--- config.mk ---
export PLATFORM = asap7
export DESIGN_NAME = mem_bus_arbiter
export DESIGN_NICKNAME = d
export VERILOG_FILES = /design/src/rtl/mem_bus_arbiter_pkg.sv /design/src/rtl/mem_bus_arbiter_align.sv /design/src/rtl/mem_bus_arbiter.sv
export SDC_FILE = /design/constraint.sdc
export NUM_CORES = 1
export LEC_CHECK = 0
export BUFFER_PORTS_ARGS = -buffer_cell BUFx2_ASAP7_75t_R
export CORE_ASPECT_RATIO = 0.9
export CORE_MARGIN = 1
export CORE_UTILIZATION = 55
export CORNER = TC
export DETAILED_ROUTE_END_ITERATION = 12
export MAX_ROUTING_LAYER = M5
export PLACE_DENSITY = 0.83
export REMOVE_ABC_BUFFERS = 1
export SYNTH_ARGS = -nofsm -noshare
export SYNTH_HDL_FRONTEND = slang
export SYNTH_HIERARCHICAL = 1
export SYNTH_MINIMUM_KEEP_SIZE = 0
export SYNTH_SLANG_ARGS = --single-unit
--- constraint.sdc ---
# times in ps, capacitances in fF
create_clock -name clk -period 560 [get_ports clk]
set_input_delay 112 -clock clk [delete_from_list [all_inputs] [get_ports clk]]
set_output_delay 112 -clock clk [all_outputs]
set_load 1 [all_outputs]
--- src/rtl/mem_bus_arbiter_pkg.sv ---
// Shared types and helpers for the fetch/MEM memory bus arbiter.
// Byte-enable encodings are bit-0 aligned as produced by decode.
package mem_bus_arbiter_pkg;

   typedef enum logic [1:0] {
      ARB_IDLE = 2'd0,
      ARB_REQ  = 2'd1,
      ARB_WAIT = 2'd2,
      ARB_RESP = 2'd3
   } arb_state_t;

   localparam logic [7:0] BE_B = 8'h01;
   localparam logic [7:0] BE_H = 8'h03;
   localparam logic [7:0] BE_W = 8'h0F;
   localparam logic [7:0] BE_D = 8'hFF;

   function automatic logic be_legal(input logic [7:0] be);
      return (be == BE_B) || (be == BE_H) || (be == BE_W) || (be == BE_D);
   endfunction

   function automatic logic [3:0] be_size(input logic [7:0] be);
      logic [3:0] size;
      case (be)
         BE_B:    size = 4'd1;
         BE_H:    size = 4'd2;
         BE_W:    size = 4'd4;
         default: size = 4'd8;
      endcase
      return size;
   endfunction

endpackage

--- src/rtl/mem_bus_arbiter_align.sv ---
// Lane alignment for the 64-bit bus: shifts store data/mask up to the byte offset
// and brings load data down to bit 0 with sign or zero extension.
module mem_bus_arbiter_align
   import mem_bus_arbiter_pkg::*;
(
   input  logic [2:0]  off,
   input  logic [7:0]  be,
   input  logic        ext_un,
   input  logic [63:0] wdata,
   input  logic [63:0] rdata,
   output logic [7:0]  wmask,
   output logic [63:0] wdata_sh,
   output logic [63:0] rdata_ext,
   output logic        misalign
);

   logic [63:0] raw;
   logic        sx;

   always_comb begin
      wmask    = be << off;
      wdata_sh = wdata << {off, 3'b000};
      raw      = rdata >> {off, 3'b000};
      misalign = ({1'b0, off} + be_size(be)) > 4'd8;
      sx       = 1'b0;
      case (be)
         BE_B: begin
            sx        = ~ext_un & raw[7];
            rdata_ext = {{56{sx}}, raw[7:0]};
         end
         BE_H: begin
            sx        = ~ext_un & raw[15];
            rdata_ext = {{48{sx}}, raw[15:0]};
         end
         BE_W: begin
            sx        = ~ext_un & raw[31];
            rdata_ext = {{32{sx}}, raw[31:0]};
         end
         default: rdata_ext = raw;
      endcase
   end

endmodule

--- src/rtl/mem_bus_arbiter.sv ---
// Arbitrates one 64-bit memory bus between instruction fetch and the MEM stage,
// one outstanding transaction at a time, MEM having fixed priority.
//
//   state    | meaning
//   ---------+--------------------------------------------------------------
//   ARB_IDLE | no transaction; pick MEM over IF, latch it, error-check MEM
//   ARB_REQ  | bus_valid high with latched attributes until bus_ready
//   ARB_WAIT | request accepted, waiting for bus_rvalid
//   ARB_RESP | one-cycle done pulse to the owner with captured data
module mem_bus_arbiter
   import mem_bus_arbiter_pkg::*;
#(
   parameter int ADDR_W   = 64,
   parameter int MAX_WAIT = 255
) (
   input  logic              clk,
   input  logic              rst,
   input  logic              if_req,
   input  logic [ADDR_W-1:0] if_addr,
   output logic              if_done,
   output logic [31:0]       if_rdata,
   input  logic              mem_r_ena,
   input  logic              mem_w_ena,
   input  logic [ADDR_W-1:0] mem_addr,
   input  logic [63:0]       mem_wdata,
   input  logic [7:0]        mem_byte_enable,
   input  logic              mem_ext_un,
   output logic              mem_done,
   output logic [63:0]       mem_rdata,
   output logic              mem_err,
   output logic              if_busy,
   output logic              mem_busy,
   output logic              bus_valid,
   input  logic              bus_ready,
   output logic [ADDR_W-1:0] bus_addr,
   output logic              bus_wen,
   output logic [63:0]       bus_wdata,
   output logic [7:0]        bus_wmask,
   input  logic              bus_rvalid,
   input  logic [63:0]       bus_rdata
);

   localparam logic [7:0] WAIT_TC = 8'(MAX_WAIT - 1);

   arb_state_t        state_q, state_d;
   logic [7:0]        cnt_q;
   logic              is_mem_q, wen_q, ext_un_q, err_q;
   logic [ADDR_W-1:0] addr_q;
   logic [7:0]        wmask_q, be_q;
   logic [63:0]       wdata_q, rdata_q;
   logic [2:0]        off_q;

   logic              mem_req, mem_bad, timeout, resp;
   logic [2:0]        al_off;
   logic [7:0]        al_be, al_wmask;
   logic [63:0]       al_wdata_sh, al_rdata_ext;
   logic              al_misalign;

   // In IDLE the aligner looks at the live MEM request; afterwards at the latched one.
   assign al_off  = (state_q == ARB_IDLE) ? mem_addr[2:0]   : off_q;
   assign al_be   = (state_q == ARB_IDLE) ? mem_byte_enable : be_q;
   assign mem_req = mem_r_ena | mem_w_ena;
   assign mem_bad = al_misalign | ~be_legal(mem_byte_enable);
   // Timeout fires on the MAX_WAIT-th cycle spent in REQ+WAIT.
   assign timeout = (cnt_q == WAIT_TC);

   mem_bus_arbiter_align u_align (
      .off       (al_off),
      .be        (al_be),
      .ext_un    (ext_un_q),
      .wdata     (mem_wdata),
      .rdata     (rdata_q),
      .wmask     (al_wmask),
      .wdata_sh  (al_wdata_sh),
      .rdata_ext (al_rdata_ext),
      .misalign  (al_misalign)
   );

   always_ff @(posedge clk or negedge rst) begin
      if (!rst) state_q <= ARB_IDLE;
      else      state_q <= state_d;
   end

   always_comb begin
      state_d = state_q;
      case (state_q)
         ARB_IDLE: begin
            if (mem_req)     state_d = mem_bad ? ARB_RESP : ARB_REQ;
            else if (if_req) state_d = ARB_REQ;
         end
         ARB_REQ: begin
            if (timeout)        state_d = ARB_RESP;
            else if (bus_ready) state_d = ARB_WAIT;
         end
         ARB_WAIT: begin
            if (bus_rvalid || timeout) state_d = ARB_RESP;
         end
         default: state_d = ARB_IDLE;
      endcase
   end

   always_ff @(posedge clk or negedge rst) begin
      if (!rst) cnt_q <= '0;
      else if (state_q == ARB_REQ || state_q == ARB_WAIT) cnt_q <= cnt_q + 8'd1;
      else cnt_q <= '0;
   end

   always_ff @(posedge clk or negedge rst) begin
      if (!rst) begin
         is_mem_q <= 1'b0;
         wen_q    <= 1'b0;
         ext_un_q <= 1'b0;
         err_q    <= 1'b0;
         addr_q   <= '0;
         wmask_q  <= '0;
         be_q     <= '0;
         wdata_q  <= '0;
         rdata_q  <= '0;
         off_q    <= '0;
      end else begin
         case (state_q)
            ARB_IDLE: begin
               rdata_q <= '0;
               if (mem_req) begin
                  is_mem_q <= 1'b1;
                  wen_q    <= mem_w_ena;
                  addr_q   <= {mem_addr[ADDR_W-1:3], 3'b000};
                  wmask_q  <= al_wmask;
                  wdata_q  <= mem_w_ena ? al_wdata_sh : '0;
                  off_q    <= mem_addr[2:0];
                  be_q     <= mem_byte_enable;
                  ext_un_q <= mem_ext_un;
                  err_q    <= mem_bad;
               end else if (if_req) begin
                  is_mem_q <= 1'b0;
                  wen_q    <= 1'b0;
                  addr_q   <= {if_addr[ADDR_W-1:3], 3'b000};
                  wmask_q  <= BE_D;
                  wdata_q  <= '0;
                  off_q    <= if_addr[2:0];
                  be_q     <= BE_D;
                  ext_un_q <= 1'b1;
                  err_q    <= 1'b0;
               end
            end
            ARB_REQ: begin
               if (timeout) err_q <= 1'b1;
            end
            ARB_WAIT: begin
               if (bus_rvalid)   rdata_q <= bus_rdata;
               else if (timeout) err_q   <= 1'b1;
            end
            default: ;
         endcase
      end
   end

   assign resp      = (state_q == ARB_RESP);
   assign bus_valid = (state_q == ARB_REQ);
   assign bus_addr  = bus_valid ? addr_q  : '0;
   assign bus_wen   = bus_valid & wen_q;
   assign bus_wmask = bus_valid ? wmask_q : '0;
   assign bus_wdata = bus_valid ? wdata_q : '0;

   assign if_done   = resp & ~is_mem_q;
   assign if_rdata  = (if_done & ~err_q) ? (off_q[2] ? rdata_q[63:32] : rdata_q[31:0]) : '0;
   assign mem_done  = resp & is_mem_q;
   assign mem_err   = mem_done & err_q;
   assign mem_rdata = (mem_done & ~err_q & ~wen_q) ? al_rdata_ext : '0;

   // Combinational so the stall releases in the same cycle as the done pulse.
   assign if_busy   = if_req & ~if_done;
   assign mem_busy  = mem_req & ~mem_done;

endmodule

==> out/qor.csv <==
stage,metric,value,unit
outcome,outcome,finished with violations,
outcome,violations,negative setup slack,
global_routing,grt_max_degree,89,
floorplanning,io_pins,511,
floorplanning,die_height,22.34,um
critical_path,worst_setup_path_start_kind,flip-flop,
floorplanning,die_w,24.60,um
sta,rsz0062_at_grt,true,
cts,root_buffer,BUFx8,
critical_path,r2r_cells,12,
sta,worstMarginPinSlew,242.1,ps
logic_synthesis,synth_seq_area_share,33.29,%
drt,vias,23160,
flow_run,maxCapViolCount,0,
sta,finalCritPeriodShare,111.1,%
logic_synthesis,syn_avg_cell_area,0.1197,sq um
logic_synthesis,ys_types,40,
drt,drtPass1Iterations,6,
global_routing,grt_pass1_wl,11.27,mm
logic_synthesis,ys.flop_type,DFFASRHQNx1,
global_routing,grt_pass1_vias,20890,
cts,clockBufferDepth,3,
floorplanning,dieArea,549.4,sq um
sta,setup_slack,-62.39,ps
power_and_ir_drop,p_sw_share,45.48,%
cts,worstSkewPairLatency,86,ps
floorplanning,fp-row-count,75,
drt,wl,7.594,mm
global_routing,grt_overflow,0,
finish,areaGrowthSynthToFinish,23.46,%
cts,cts.clk_slew.worst_paths,19,ps
sta,fin_crit,622.4,ps
finish,finalInstanceArea,312.1,sq um
logic_synthesis,synthCells,2112,
floorplanning,coreArea,456.0,sq um
sta,finalHoldViolCount,0,
drt,drcViolationCount,0,
power_and_ir_drop,internal-power,2285,uW
critical_path,timing.critical_path.to,mem_rdata[41],
cts,clkSinkCount,222,
global_routing,grt_use_total,20.57,%
logic_synthesis,ys_warn_count,33,
critical_path,r2r_start,state_q[0]$_DFFE_PN0P_,
cts,cts-buffers-inserted,15,
finish,finalNetCount,3055,
finish,antenna_cells,0,
critical_path,worstPathArrival,510,ps
power_and_ir_drop,power_switching,1906,uW
power_and_ir_drop,p_per_area,13430,nW/um^2
critical_path,cp-end-kind,primary output,
power_and_ir_drop,seqPwrFrac,20.7,%
place,port_buffers,507,
place,post_dp_cell_area,293.5,sq um
critical_path,cp_max_fo,8,
power_and_ir_drop,pwr-share-clk,9.3,%
critical_path,rr_endpoint,wdata_q[61]$_DFFE_PN0P_,
power_and_ir_drop,p_comb_share,70.0,%
critical_path,setup.worst_path.start,state_q[1]$_DFFE_PN0P_,
finish,drive_gt1_share,40.59,%
drt,avgRoutedWirePerCell,2.582,um
cts,h-tree-depth,1,
floorplanning,start_util,55.43,%
power_and_ir_drop,ir_worst_vdd,6.485,mV
logic_synthesis,synthArstFlopShare,100.0,%
critical_path,rrSetupSlack,15,ps
place,hpwlAfterDp,5.253,mm
logic_synthesis,synth_area,252.8,sq um
place,gp_congestion,0.6781,
sta,setup_viol,63,
sta,fin_skew,8.885,ps
sta,hold-worst-slack,24.27,ps
logic_synthesis,yosys_register_bits,222,
drt,ant_nets,0,
place,dp_slack,7.864,ps
cts,cts_tree,built,
power_and_ir_drop,p_leak,0.2615,uW
drt,drt-vias-per-instance,7.875,
sta,drv_slew,0,
sta,relSlewSlack,24.34,%
sta,clock.fmax,1607,MHz
critical_path,critical_path_class,reg -> out,
critical_path,required,448,ps
worst_hold_path,hold_class,in -> async,
drt,drt_iter0_markers,691,
## cell type report
cell class	count	area [sq um]
Timing Repair Buffer	632	53.44
Sequential cell	222	84.16
Clock inverter	5	0.7290
Fill cell	2354	143.9
Tap cell	150	4.374
Multi-Input combinational cell	1408	141.8
Tie cell	225	9.842
Clock buffer	20	5.336
Inverter	279	12.42
## per-layer routing
layer	GRT usage (%)	wire (um)	vias to the layer above
M2	35.12	2368	12170
M5	5.738	461	0
M7	-	0	-
M6	-	0	0
M1	-	-	8270
M3	30.74	3567	2312
M4	6.132	1196	403
## flip-flops by register name, summed over array words and instances, names as in the netlist
register / flops
addr_q: 61
be_q: 8
cnt_q: 8
err_q: 1
ext_un_q: 1
is_mem_q: 1
off_q: 3
rdata_q: 64
state_q: 2
wdata_q: 64
wen_q: 1
wmask_q: 8
## power by group through the flow
stage	Sequential, uW	Combinational (uW)	Clock, uW
after floorplan	908	2030	0
after global placement	874	2550	0
after detailed placement	880	2590	0
after CTS	870	2770	387
after global routing	881	3040	400
final	870	2930	388
## metrics by stage
stage | TNS, ps | util (%) | std cells | total power [uW]
2_1_floorplan | -164154 | - | 2131 | 2939
5_1_grt | -3880 | 68.43 | 2941 | 4317
4_1_cts | -2956 | 67.33 | 2908 | 4028
3_3_place_gp | 0 | 64.37 | 2842 | 3427
3_5_place_dp | 0 | 64.37 | 2842 | 3465
6_report | -3183 | 68.43 | 2941 | 4192
## critical path, cell delays in order, from the launching register on
cell and delay, ps:
DFFASRHQNx1 62, BUFx3 26, AND2x4 28, NOR2x2 13, AO21x2 39, BUFx6f 25, INVx6 11, AOI21x1 13
AO32x1 46, NOR3x2 23, AO211x2 46, BUFx6f 27, OR2x2 19, AND2x2 19, BUFx3 17
## synth_stat cells (7+ instances only)
master,number,share of area [%]
AND3x1,171,5.9
INVx1,276,4.8
NAND2x1,197,6.8
OR3x1,15,0.52
OA21x2,56,2.3
AND2x2,162,5.6
OA211x2,159,7.3
DFFASRHQNx1,222,33
OR2x2,13,0.45
OAI22x1,28,1.6
AOI211x1,7,0.48
AND2x4,8,0.46
AOI21x1,114,5.3
OA22x2,17,0.98
BUFx3,9,0.31
NOR2x1,97,3.4
AO32x1,67,3.1
AO21x2,31,1.3
OAI21x1,19,0.88
AO21x1,222,7.7
BUFx2,174,5.0
BUFx6f,20,1.2
## logic make-up after synthesis
kind of cell / count (synthesis) / synth area share, %
AO/OA/AOI/OAI: 729 / 31.41
AND/OR/NAND/NOR: 673 / 23.69
buffers and inverters: 483 / 11.38
flip-flops: 222 / 33.29
XOR/XNOR: 3 / 0.1904
other: 2 / 0.03461
## layout by cell type (no fill, tap or decap), types with 4 or more instances in the layout
master,synthesis,layout
TIEHIx1,1,222
OR2x2,13,13
AOI211x1,7,7
OR3x1,15,15
OA22x2,17,17
BUFx4f,1,9
BUFx12f,0,10
AO32x1,67,67
AND2x2,162,149
DFFASRHQNx1,222,222
NAND2x2,1,5
NAND2x1,197,193
BUFx8,0,6
AO21x2,31,36
AND3x1,171,170
BUFx2,174,446
BUFx10,0,6
OA211x2,159,159
AOI21x1,114,114
BUFx16f,0,13
NOR2x2,0,4
BUFx6f,20,33
AND2x4,8,21
AO21x1,222,220
OAI22x1,28,28
OAI21x1,19,19
INVx1,276,273
NOR2x1,97,93
BUFx3,9,126
OA21x2,56,56
## worst min-delay path by stage
stage                                       from  cells after the start  slack (ps)                      to
after CTS                                    rst                      1          26  addr_q[13]$_DFFE_PN0P_
after global placement    addr_q[49]$_DFFE_PN0P_                      1          60  addr_q[49]$_DFFE_PN0P_
after global routing                         rst                      1          21  addr_q[13]$_DFFE_PN0P_
final                                        rst                      1          24  addr_q[13]$_DFFE_PN0P_
after floorplan             is_mem_q$_DFFE_PN0P_                      1          57    is_mem_q$_DFFE_PN0P_
after detailed placement  addr_q[30]$_DFFE_PN0P_                      1          60  addr_q[30]$_DFFE_PN0P_
## what timing repair did
action                                  CTS  global route
pin swaps                                22            22
gates resized for setup                 102            59
endpoints found under the setup margin   63            96
endpoints found under the hold margin     0             0
gates cloned                             11             4
hold buffers                              0             0
setup buffers                            30            31
(Power assumes the default switching activity.)
